**src/rtl/npu_act_wr_rr_arbiter_if.sv**
```systemverilog
// Activation-memory write arbitration bundle: requester side and memory side.
// Stats outputs exist only when NPU_WR_ARB_STATS_EN is defined.
interface npu_act_wr_rr_arbiter_if #(
    parameter int NUM_REQ = 32,
    parameter int ADDR_W  = 14,
    parameter int DATA_W  = 16
);
    logic [NUM_REQ-1:0]        req;
    logic [NUM_REQ*ADDR_W-1:0] req_addr;
    logic [NUM_REQ*DATA_W-1:0] req_data;
    logic [NUM_REQ-1:0]        ack_p;
    logic                      rd_busy;
    logic                      mem_wr_en;
    logic [ADDR_W-1:0]         mem_wr_addr;
    logic [DATA_W-1:0]         mem_wr_data;
    logic [1:0]                arb_state;
    logic [4:0]                last_grant;
`ifdef NPU_WR_ARB_STATS_EN
    logic [31:0]               grant_total;
    logic [31:0]               stall_cycles;
`endif

    modport master (
        output req, req_addr, req_data, rd_busy,
        input  ack_p, mem_wr_en, mem_wr_addr, mem_wr_data,
`ifdef NPU_WR_ARB_STATS_EN
        input  grant_total, stall_cycles,
`endif
        input  arb_state, last_grant
    );

    modport slave (
        input  req, req_addr, req_data, rd_busy,
        output ack_p, mem_wr_en, mem_wr_addr, mem_wr_data,
`ifdef NPU_WR_ARB_STATS_EN
        output grant_total, stall_cycles,
`endif
        output arb_state, last_grant
    );
endinterface

```
**src/rtl/npu_act_wr_rr_arbiter.sv**
```systemverilog
// Round-robin arbiter for the activation-memory write port, blocked by rd_busy.
// Define NPU_WR_ARB_STATS_EN to add grant_total / stall_cycles counters.
module npu_act_wr_rr_arbiter #(
    parameter int NUM_REQ = 32,
    parameter int ADDR_W  = 14,
    parameter int DATA_W  = 16
) (
    input logic clk,
    input logic rst,
    npu_act_wr_rr_arbiter_if.slave bus
);
    localparam int PTR_W = $clog2(NUM_REQ);

    typedef enum logic [1:0] {
        IDLE  = 2'b00,
        SERVE = 2'b01,
        STALL = 2'b10
    } state_t;

    state_t           state, state_nxt;
    logic [PTR_W-1:0] ptr, winner, idx;
    logic [PTR_W:0]   sum;
    logic             any_req, found, grant;

    assign any_req = |bus.req;
    assign grant   = any_req && !bus.rd_busy && !rst;

    // Scan ptr+1 .. ptr+NUM_REQ so the last winner gets lowest priority.
    always_comb begin
        winner = '0;
        found  = 1'b0;
        sum    = '0;
        idx    = '0;
        for (int i = 1; i <= NUM_REQ; i++) begin
            sum = {1'b0, ptr} + (PTR_W+1)'(i);
            if (sum >= (PTR_W+1)'(NUM_REQ))
                sum = sum - (PTR_W+1)'(NUM_REQ);
            idx = sum[PTR_W-1:0];
            if (!found && bus.req[idx]) begin
                found  = 1'b1;
                winner = idx;
            end
        end
    end

    always_comb begin
        bus.ack_p = '0;
        if (grant)
            bus.ack_p[winner] = 1'b1;
    end

    always_comb begin
        state_nxt = state;
        unique case (state)
            IDLE, SERVE: begin
                if (any_req && !bus.rd_busy)
                    state_nxt = SERVE;
                else if (any_req)
                    state_nxt = STALL;
                else
                    state_nxt = IDLE;
            end
            STALL: begin
                if (!any_req)
                    state_nxt = IDLE;
                else if (!bus.rd_busy)
                    state_nxt = SERVE;
            end
            default: state_nxt = IDLE;
        endcase
    end

    assign bus.arb_state = state;

    always_ff @(posedge clk or posedge rst) begin
        if (rst) begin
            state           <= IDLE;
            ptr             <= PTR_W'(NUM_REQ - 1);
            bus.last_grant  <= '0;
            bus.mem_wr_en   <= 1'b0;
            bus.mem_wr_addr <= '0;
            bus.mem_wr_data <= '0;
        end else begin
            state         <= state_nxt;
            bus.mem_wr_en <= grant;
            if (grant) begin
                ptr             <= winner;
                bus.last_grant  <= 5'(winner);
                bus.mem_wr_addr <= bus.req_addr[ADDR_W*int'(winner) +: ADDR_W];
                bus.mem_wr_data <= bus.req_data[DATA_W*int'(winner) +: DATA_W];
            end
        end
    end

`ifdef NPU_WR_ARB_STATS_EN
    always_ff @(posedge clk or posedge rst) begin
        if (rst) begin
            bus.grant_total  <= '0;
            bus.stall_cycles <= '0;
        end else begin
            if (grant && bus.grant_total != '1)
                bus.grant_total <= bus.grant_total + 32'd1;
            if (any_req && bus.rd_busy && bus.stall_cycles != '1)
                bus.stall_cycles <= bus.stall_cycles + 32'd1;
        end
    end
`endif
endmodule

```
**src/flat_wrapper.sv**
```systemverilog
// flat-port wrapper written by rule: the top's interface ports become plain ports
module npu_act_wr_rr_arbiter_flat 
#(
    parameter int NUM_REQ = 32,
    parameter int ADDR_W  = 14,
    parameter int DATA_W  = 16
)
  (clk, rst, bus_req, bus_req_addr, bus_req_data, bus_rd_busy, bus_ack_p, bus_mem_wr_en, bus_mem_wr_addr, bus_mem_wr_data, bus_arb_state, bus_last_grant);
  npu_act_wr_rr_arbiter_if #(.NUM_REQ(NUM_REQ), .ADDR_W(ADDR_W), .DATA_W(DATA_W)) bus_i ();
  input logic clk;
  input logic rst;
  input wire logic [$bits(bus_i.req)-1:0] bus_req;
  input wire logic [$bits(bus_i.req_addr)-1:0] bus_req_addr;
  input wire logic [$bits(bus_i.req_data)-1:0] bus_req_data;
  input wire logic [$bits(bus_i.rd_busy)-1:0] bus_rd_busy;
  output wire logic [$bits(bus_i.ack_p)-1:0] bus_ack_p;
  output wire logic [$bits(bus_i.mem_wr_en)-1:0] bus_mem_wr_en;
  output wire logic [$bits(bus_i.mem_wr_addr)-1:0] bus_mem_wr_addr;
  output wire logic [$bits(bus_i.mem_wr_data)-1:0] bus_mem_wr_data;
  output wire logic [$bits(bus_i.arb_state)-1:0] bus_arb_state;
  output wire logic [$bits(bus_i.last_grant)-1:0] bus_last_grant;
  assign bus_i.req = bus_req;
  assign bus_i.req_addr = bus_req_addr;
  assign bus_i.req_data = bus_req_data;
  assign bus_i.rd_busy = bus_rd_busy;
  assign bus_ack_p = bus_i.ack_p;
  assign bus_mem_wr_en = bus_i.mem_wr_en;
  assign bus_mem_wr_addr = bus_i.mem_wr_addr;
  assign bus_mem_wr_data = bus_i.mem_wr_data;
  assign bus_arb_state = bus_i.arb_state;
  assign bus_last_grant = bus_i.last_grant;
  npu_act_wr_rr_arbiter #(.NUM_REQ(NUM_REQ), .ADDR_W(ADDR_W), .DATA_W(DATA_W)) u_core (.clk(clk), .rst(rst), .bus(bus_i));
endmodule
```
**config.mk**
```make
export PLATFORM = asap7
export DESIGN_NAME = npu_act_wr_rr_arbiter_flat
export DESIGN_NICKNAME = d
export VERILOG_FILES = /design/src/rtl/npu_act_wr_rr_arbiter_if.sv /design/src/rtl/npu_act_wr_rr_arbiter.sv /design/src/flat_wrapper.sv
export SDC_FILE = /design/constraint.sdc
export NUM_CORES = 1
export LEC_CHECK = 0
export ABC_AREA = 1
export BUFFER_PORTS_ARGS = -buffer_cell BUFx2_ASAP7_75t_R
export CAP_MARGIN = 20
export CORE_AREA = 1.5 1.5 35 35.2
export CORNER = WC
export CTS_CLUSTER_DIAMETER = 50
export DETAILED_ROUTE_END_ITERATION = 12
export DIE_AREA = 0 0 36.5 36.7
export GPL_TIMING_DRIVEN = 1
export SYNTH_ARGS = -nofsm -noshare
export SYNTH_HDL_FRONTEND = slang
export SYNTH_SLANG_ARGS = --single-unit
```
**constraint.sdc**
```tcl
# times in ps, capacitances in fF
create_clock -name clk -period 3540 [get_ports clk]
set_clock_uncertainty 15 [all_clocks]
set_input_delay 708 -clock clk [delete_from_list [all_inputs] [get_ports clk]]
set_output_delay 708 -clock clk [all_outputs]
set_load 2 [all_outputs]
```
==> out/qor.csv, run 1 <==
metric;value;unit
status;finished clean;
Die Width;36.5;µm
Synth warnings;1;
Tot GR Track Use;0.150;
Synth top cells by count;NAND2x1, INVx1, AOI21x1;
drt via density;7.51;
core area;1120;µm²
Port Buffers;1064;
largest family of logic cells by synthesized area;simple AND/OR/NAND/NOR gates;
Synth cell types;41;
Die ar.;1340;µm²
Hold-fix buffers, CTS;0;
first-pass GRT wire length;23700;µm
predominant post-synthesis flop cell;DFFASRHQNx1;
cell count after synthesis;3922;
type of the worst min-delay path;flop to flop;
Hold Vio Cnt, Final;0;
CTS tree;built;
cell area after synthesis;380;µm²
CP Launch Type;input port;
cell taking the most area after synthesis;NAND2x1;
io pins;1065;
CTS HTree Levels;2;
Die Span Y;36.7;µm
total negative slack;0;ps
Critical Path RT;2817;ps
clock slew at reported path FFs;30;ps
post-synth top area share;0.181;
CP endpoint kind;output pin;
crit-path max FO;61;
max-slew violations;0;
count leader, synth;NAND2x1;
antenna cells;0;
NumNets Final;5796;
non-filler instance count after layout;5113;
vias in the first global route;33200;
Max Cap Viol;0;
slew of the pin with the lowest slew margin;320;ps
FILL cells;6385;
worst path arrival time;2308;ps
mean post-synth cell area;0.0970;µm²
max incr delay on CP;138;ps
Finished Core Util;0.405;
Simple-Gate Fraction of Synth Area;0.476;
clk buf depth;2;
CTS Buf Count;5;
placed wire-length estimate;14900;µm
postcts setup bufs;0;
Root Buffer;BUFx8;
initial cell density of the core;0.339;
largest net degree at the start of global routing;76;
CTS Sinks;43;
final antenna-violating net count;0;
Synth area leaders;NAND2x1, AOI21x1, OAI21x1;
Seq/Total Area, Yosys;0.0428;
compound-cell area share of the yosys netlist;0.335;
DR WL/cell;3.45;µm
DP Area;453;µm²
Rows;124;
Placer Congestion;0.634;
endpoints failing setup;0;
Final Cell Area;454;µm²
GRT Residual Overflow;0;
Max Clk Rate;0.330;GHz
adder and majority gate portion of the synthesized area;0;
Slew headroom;0.00116;
# DRC;0;
Final period util;0.856;
Detailed Route WL;17600;µm
dpl cells;5105;
share of layout cells above drive strength 1;0.283;
DR iter-0 viols;584;
Setup CP Type;input port to output pin;
FF+latch count, synth;43;
Final min period;3031;ps
First-pass DRT Iterations;4;
asr flop ratio synth;1.00;
Worst-Skew Late Latency;71;ps
via count;38400;
Synth-to-Final Area Change;19.3;%
RSZ-0062 raised after global routing;no;
xor-xnor portion of the synthesized cell area;0.00801;
slowest CP cell;OR3x1;
post-CTS sizing;0;
[state kept, by name, summed over array words and instances (netlist names)]
signal,flops
u_core.bus.mem_wr_data,16
u_core.bus.arb_state,2
u_core.bus.mem_wr_addr,14
u_core.bus.last_grant,5
u_core.bus.mem_wr_en,1
u_core.ptr,5
[metrics by stage]
stage	setup WS, ps	hold WS (ps)
CTS	558	87.9
finish	509	88.0
global placement	577	86.6
detailed placement	559	87.3
global route	457	90.9
floorplan	929	96.8
[critical path: cells and delay by family]
family                 cells  cell delay (ps)
AND/OR/NAND/NOR           24             1275
AO/OA/AOI/OAI              2               42
buffers and inverters      4              225
[metal layers]
layer	wire, µm	share of wire	track usage
M6	62	0.0035	0.00499
M4	2780	0.16	0.0895
M7	0	0	0
M3	7180	0.41	0.258
M2	6240	0.35	0.327
M5	1380	0.078	0.0652
[layout make-up]
type / instances / area [µm²] / area share
multi-input cells: 2916 / 312 / 0.687
well taps: 311 / 9.07 / 0.0200
clock buffers: 6 / 1.05 / 0.00231
repair buffers: 1130 / 84.2 / 0.185
clock inverters: 2 / 0.190 / 0.000418
tie cells: 43 / 1.88 / 0.00414
flip-flops and latches: 43 / 16.3 / 0.0359
inverters: 662 / 29.2 / 0.0644
[logic make-up after synthesis]
kind of cell / Yosys count
AOI/OAI and AO/OA: 1142
xor gates and xnor gates: 19
buffers and inverters: 962
DFF: 43
other: 1
and+or+nand+nor: 1755
[cell usage in the layout, fill, tap and decap left out, types with 60 or more instances in the layout]
cell type / instances
BUFx2: 1083
AOI21x1: 458
OAI21x1: 430
NOR3x1: 299
AND3x1: 97
AO21x1: 178
NAND2x1: 788
NOR2x1: 318
OR3x1: 85
INVx1: 649
AND2x2: 95
OA21x2: 60
[worst paths after layout]
kind | end | slack, ps | start | depth (start not counted)
max | bus_ack_p[24] | 509 | bus_req[0] | 30
min | u_core.bus.mem_wr_data[10]$_DFFE_PP0P_ | 88 | u_core.bus.mem_wr_data[10]$_DFFE_PP0P_ | 3
max reg2reg | u_core.bus.mem_wr_data[10]$_DFFE_PP0P_ | 1103 | u_core.ptr[2]$_DFFE_PP1P_ | 37
min reg2reg | u_core.bus.mem_wr_data[10]$_DFFE_PP0P_ | 88 | u_core.bus.mem_wr_data[10]$_DFFE_PP0P_ | 3
max in group asynchronous | u_core.bus.mem_wr_data[14]$_DFFE_PP0P_ | 2702 | rst | 3
min in group asynchronous | u_core.bus.arb_state[0]$_DFFE_PP0P_ | 645 | rst | 2
Power of run 1 is not shown: default switching activity piles up to over one toggle a cycle in this logic, so the estimate is an artifact.
==> run 2: changes to the inputs <==
- ABC_AREA: 1 -> not set
- CORE_AREA: 1.5 1.5 35 35.2 -> 1.5 1.5 34.7 34.9
- DIE_AREA: 0 0 36.5 36.7 -> 0 0 36.2 36.4
==> run 2 against run 1 <==
  * The run now ends with max-slew violations unresolved
  * Final area is 21% lower
  * First-iteration DRC count is 110% higher
  * Final cell count shrank 30%
  * Register-to-register slack better by 170 ps
==> out/qor.csv, run 2 <==
metric;value;unit;change
count leader, synth;OA21x2;;was NAND2x1
CTS Sinks;43;;unchanged
Final min period;2656;ps;was 3031 ps
Max Clk Rate;0.376;GHz;was 0.330 GHz
Die ar.;1320;µm²;was 1340 µm²
max FFs per register;16;;unchanged
core area;1100;µm²;was 1120 µm²
Die Span Y;36.4;µm;was 36.7 µm
biggest regs;u_core.bus.mem_wr_data (16), u_core.bus.mem_wr_addr (14);;unchanged
asr flop ratio synth;1.00;;unchanged
Placer Congestion;0.675;;was 0.634
slowest CP cell;AND4x1;;was OR3x1
post-CTS sizing;0;;unchanged
failing checks;max-slew violations;;
Synth area leaders;AOI211x1, OA21x2, DFFASRHQNx1;;was NAND2x1, AOI21x1, OAI21x1
Worst-Skew Late Latency;78;ps;was 71 ps
total negative slack;0;ps;unchanged
clock slew at reported path FFs;34;ps;was 30 ps
# DRC;0;;unchanged
Root Buffer;BUFx8;;unchanged
Finished Core Util;0.327;;was 0.405
final antenna-violating net count;0;;unchanged
cell taking the most area after synthesis;AOI211x1;;was NAND2x1
Tot GR Track Use;0.150;;about the same
Final Cell Area;360;µm²;was 454 µm²
worst r2r path cells;21;;was 37
slew of the pin with the lowest slew margin;321;ps;was 320 ps
Hold Vio Cnt, Final;0;;unchanged
Port Buffers;1064;;unchanged
Synth cell types;47;;was 41
WL M3;7360;µm;was 7180 µm
type of the worst min-delay path;flop to flop;;unchanged
Detailed Route WL;17600;µm;about the same
postcts setup bufs;0;;unchanged
Slew headroom;-0.00386;;was 0.00116
Critical Path RT;2817;ps;about the same
cell area after synthesis;290;µm²;was 380 µm²
crit path cell chain;BUFx2, AND2x2, AOI21x1, AOI211x1, OR3x1, NAND3x1, AND3x1, AND4x1, AND4x1, AND3x1, OA31x2, AO21x2, BUFx5, OR2x2, OR3x1, NOR2x2, BUFx2;;
vias in the first global route;28400;;was 33.2k
GRT Residual Overflow;0;;unchanged
DP Area;359;µm²;was 453 µm²
Synth warnings;1;;unchanged
status;finished with violations;;was finished clean
Seq/Total Area, Yosys;0.0563;;was 0.0428
crit-path max FO;52;;was 61
DR iter-0 viols;1203;;was 584
Setup CP Type;input port to output pin;;unchanged
worst path arrival time;1933;ps;was 2308 ps
max incr delay on CP;161;ps;was 138 ps
most frequent cells in the layout;BUFx2, OA21x2, AOI211x1;;was BUFx2, NAND2x1, INVx1
Hold Worst Slack;69.2;ps;was 88.0 ps
Synth top cells by count;OA21x2, AOI211x1, BUFx2;;was NAND2x1, INVx1, AOI21x1
Synth-to-Final Area Change;24.4;%;was 19.3%
clk buf depth;2;;unchanged
CP Launch Type;input port;;unchanged
Final period util;0.750;;was 0.856
CTS HTree Levels;2;;unchanged
cell count after synthesis;2415;;was 3922
Hold-fix buffers, CTS;0;;unchanged
via count;33600;;was 38.4k
largest net degree at the start of global routing;105;;was 76
first-pass GRT wire length;22600;µm;was 23700 µm
post-synth top area share;0.263;;was 0.181
First-pass DRT Iterations;5;;was 4
max-slew violations;9;;was 0
Largest Register;u_core.bus.mem_wr_data;;unchanged
CTS tree;built;;unchanged
placed wire-length estimate;14600;µm;was 14900 µm
NumNets Final;4277;;was 5796
Hold Path Depth;1;;was 3
Die Width;36.2;µm;was 36.5 µm
endpoints failing setup;0;;unchanged
CTS Buf Count;5;;unchanged
M2 wire length;5660;µm;was 6240 µm
predominant post-synthesis flop cell;DFFASRHQNx1;;unchanged
io pins;1065;;unchanged
drt via density;9.37;;was 7.51
commonest non-fill, non-tap cell in the layout;BUFx2;;unchanged
RSZ-0062 raised after global routing;no;;unchanged
FF+latch count, synth;43;;unchanged
Max Cap Viol;0;;unchanged
mean post-synth cell area;0.120;µm²;was 0.0970 µm²
DR WL/cell;4.89;µm;was 3.45 µm
share of layout cells above drive strength 1;0.597;;was 0.283
routed wire length on M4;3010;µm;was 2780 µm
Rows;123;;was 124
initial cell density of the core;0.263;;was 0.339
CP endpoint kind;output pin;;unchanged
antenna cells;0;;unchanged
## run 2: cell type report
class / count / area [µm²]
clock inverters: 3 / 0.292
flip-flops and latches: 43 / 16.3
repair buffers: 1115 / 82.5
well taps: 308 / 8.98
inverters: 93 / 4.14
clock buffers: 5 / 0.875
multi-input cells: 1981 / 245
fillers: 5560 / 741
tie cells: 43 / 1.88
## run 2: final timing paths
path / start / endpoint / slack [ps]
max: bus_req[1] / bus_ack_p[4] / 884
min: u_core.bus.mem_wr_addr[8]$_DFFE_PP0P_ / u_core.bus.mem_wr_addr[8]$_DFFE_PP0P_ / 69
max reg2reg: u_core.ptr[0]$_DFFE_PP1P_ / u_core.bus.mem_wr_data[14]$_DFFE_PP0P_ / 1276
min reg2reg: u_core.bus.mem_wr_addr[8]$_DFFE_PP0P_ / u_core.bus.mem_wr_addr[8]$_DFFE_PP0P_ / 69
max in group asynchronous: rst / u_core.ptr[2]$_DFFE_PP1P_ / 2642
min in group asynchronous: rst / u_core.bus.arb_state[1]$_DFFE_PP0P_ / 644
## run 2: cell families (layout without fill, tap and decap cells)
kind of cell,Yosys count,in the layout,synth area share
AOI/OAI and AO/OA,1387,1387,0.639
xor gates and xnor gates,36,36,0.0200
buffers and inverters,390,1216,0.0968
DFF,43,43,0.0563
other,1,43,0.000151
and+or+nand+nor,558,558,0.188
## run 2: metal layers
| layer | share of wire | global-route usage | vias up |
|---|---|---|---|
| M2 | 0.32 | 0.298 | 18000 |
| M7 | 0 | 0 | - |
| M4 | 0.17 | 0.103 | 754 |
| M1 | - | - | 11400 |
| M3 | 0.42 | 0.269 | 3466 |
| M6 | 0.00034 | 0 | 2 |
| M5 | 0.087 | 0.0705 | 24 |
## run 2: metrics by stage
stage | cells | setup WS, ps
3_5_place_dp | 3583 | 906
3_3_place_gp | 3583 | 921
6_report | 3591 | 884
5_1_grt | 3591 | 843
2_1_floorplan | 2457 | 1251
4_1_cts | 3591 | 909
## run 2: worst max-delay path: cells and delay by family
kind,cells,cell delay [ps]
compound gates,4,202
buf+inv,3,159
simple gates,10,835
Power of run 2 is left out for the same reason.
==> run 3: changes to the inputs <==
- CORE_AREA: 1.5 1.5 34.7 34.9 -> 1.5 1.5 35.4 35.6
- DIE_AREA: 0 0 36.2 36.4 -> 0 0 36.9 37.1
- clock period: 3540 -> 2390 ps (I/O delays scaled with it)
==> run 3 against run 2 <==
  * The run still ends with max-slew violations unresolved
  * Final cell count up 0.19%
  * Clock-buffer cell count unchanged
  * Critical path depth is 1 lower
  * Wire length grew 1.7%
  * Hold slack improved by 0.33 ps
  * Via count grew 1.1%
  * Critical endpoint is now bus_ack_p[21]
  * Utilization is 1.2 points lower
  * Die area up 3.9%
  * Register-to-register slack got worse by 960 ps
  * Sequential share of layout area about the same
==> out/qor.csv, run 3 (same netlist as run 2, synthesis figures left out) <==
metric;value;unit;change
max FFs per register;16;;unchanged
largest net degree at the start of global routing;110;;was 105
Hold-fix buffers, CTS;0;;unchanged
Hold Vio Cnt, Final;0;;unchanged
CTS HTree Levels;2;;unchanged
max incr delay on CP;159;ps;was 161 ps
Die ar.;1370;µm²;was 1320 µm²
CP endpoint kind;output pin;;unchanged
slowest CP cell;AND4x1;;unchanged
drt via density;9.45;;was 9.37
RSZ-0062 raised after global routing;no;;unchanged
Die Width;36.9;µm;was 36.2 µm
DR iter-0 viols;1202;;was 1203
reg2reg start;u_core.ptr[0]$_DFFE_PP1P_;;unchanged
Hold Path Depth;1;;unchanged
dpl cells;3590;;was 3583
DR WL/cell;4.97;µm;was 4.89 µm
CP bufs+invs;2;;was 3
worst r2r path cells;20;;was 21
post-route setup slack;230;ps;was 884 ps
Final period util;0.904;;
endpoints failing setup;0;;unchanged
most frequent cells in the layout;BUFx2, OA21x2, AOI211x1;;unchanged
pre-CTS setup slack;253;ps;was 906 ps
Die Span Y;37.1;µm;was 36.4 µm
FILL cells;5653;;was 5560
Placer Congestion;0.670;;was 0.675
first-pass GRT wire length;23100;µm;was 22600 µm
clock slew at reported path FFs;34;ps;about the same
core area;1140;µm²;was 1100 µm²
postcts setup bufs;0;;unchanged
NumNets Final;4279;;was 4277
Worst-Skew Late Latency;80;ps;was 78 ps
biggest regs;u_core.bus.mem_wr_data (16), u_core.bus.mem_wr_addr (14);;unchanged
Multi-input gate area;245;µm²;unchanged
CTS Buf Count;5;;unchanged
failing checks;max-slew violations;;unchanged
io pins;1065;;unchanged
Final min period;2160;ps;
share of layout cells above drive strength 1;0.598;;was 0.597
Synth-to-Final Area Change;24.5;%;was 24.4%
Largest Register;u_core.bus.mem_wr_data;;unchanged
Max Clk Rate;0.463;GHz;
crit path cell chain;BUFx2, AND2x2, AOI21x1, AOI211x1, OR3x1, NAND3x1, AND3x1, AND4x1, AND4x1, AND3x1, OA31x2, AO21x2, NOR2x2, NAND2x1, NOR2x1, BUFx2;;was BUFx2, AND2x2, AOI21x1, AOI211x1, OR3x1, NAND3x1, AND3x1, AND4x1, AND4x1, AND3x1, OA31x2, AO21x2, BUFx5, OR2x2, OR3x1, NOR2x2, BUFx2
placed wire-length estimate;15000;µm;was 14600 µm
Critical Path RT;1897;ps;was 2817 ps
vias in the first global route;28400;;about the same
FF-to-FF setup slack;318;ps;was 1276 ps
Tot GR Track Use;0.147;;was 0.150
Slew headroom;-0.0444;;was -0.00386
First-pass DRT Iterations;7;;was 5
initial cell density of the core;0.253;;was 0.263
R2R Path End;u_core.bus.mem_wr_addr[2]$_DFFE_PP0P_;;was u_core.bus.mem_wr_data[14]$_DFFE_PP0P_
CTS Sinks;43;;unchanged
worst path arrival time;1667;ps;was 1933 ps
via count;34000;;was 33.6k
clk buf depth;2;;unchanged
type of the worst min-delay path;flop to flop;;unchanged
Max Cap Viol;0;;unchanged
non-filler instance count after layout;3598;;was 3591
post-CTS sizing;0;;unchanged
# DRC;0;;unchanged
final antenna-violating net count;0;;unchanged
Root Buffer;BUFx8;;unchanged
Finished Core Util;0.316;;was 0.327
antenna cells;0;;unchanged
Setup CP Type;input port to output pin;;unchanged
Port Buffers;1064;;unchanged
status;finished with violations;;unchanged
hold_sp;u_core.bus.mem_wr_addr[11]$_DFFE_PP0P_;;was u_core.bus.mem_wr_addr[8]$_DFFE_PP0P_
kind of cell adding the most delay to the critical path;simple AND/OR/NAND/NOR gates;;unchanged
crit-path max FO;26;;was 52
slew of the pin with the lowest slew margin;334;ps;was 321 ps
max-slew violations;26;;was 9
Detailed Route WL;17900;µm;was 17600 µm
GRT Residual Overflow;0;;unchanged
commonest non-fill, non-tap cell in the layout;BUFx2;;unchanged
hold endpoint;u_core.bus.mem_wr_addr[11]$_DFFE_PP0P_;;was u_core.bus.mem_wr_addr[8]$_DFFE_PP0P_
Rows;125;;was 123
Sequential Area;16.3;µm²;unchanged
CP Launch Type;input port;;unchanged
CTS tree;built;;unchanged
total negative slack;0;ps;unchanged
run 3: cell types whose count changed in the layout (fill, tap and decap cells not counted):
cell	delta
BUFx2	+1
BUFx5	-4
INVx5	+2
BUFx3	+1
INVx4	-1
BUFx6f	+4
INVx6	-1
run 3: how the worst max path moves through the flow:
stage,cells past startpoint,from,endpoint,slack (ps)
after global placement,16,bus_req[1],bus_ack_p[25],272
after CTS,16,bus_req[1],bus_ack_p[25],256
final,16,bus_req[1],bus_ack_p[21],230
after global routing,16,bus_req[1],bus_ack_p[25],200
after detailed placement,16,bus_req[1],bus_ack_p[25],253
after floorplan,19,bus_req[12],bus_ack_p[0],561
run 3: per-stage QoR:
step | instance area [µm²] | hold slack, ps
after floorplan | 291 | 65.3
after global placement | 359 | 68.8
after detailed placement | 359 | 69.3
after CTS | 361 | 69.9
after global routing | 361 | 71.5
final | 361 | 69.5
run 3: area by class of cell:
cell class,instances,share of cell area
Tap cell,313,0.0253
Multi-Input combinational cell,1981,0.680
Clock buffer,5,0.00243
Sequential cell,43,0.0452
Clock inverter,3,0.000809
Inverter,93,0.0115
Timing Repair Buffer,1117,0.230
Tie cell,43,0.00522
run 3: per-layer routing:
layer  track usage  part of all wire  wire length, µm  vias up
M7               0          0.000056                1        -
M6         0.00195            0.0017               30       18
M5          0.0750             0.088             1570       36
M4          0.0801              0.16             2770      766
M3           0.266              0.42             7590     3474
M2           0.304              0.33             5910    18300
M1               -                 -                -    11400
Power of run 3 is left out for the same reason.
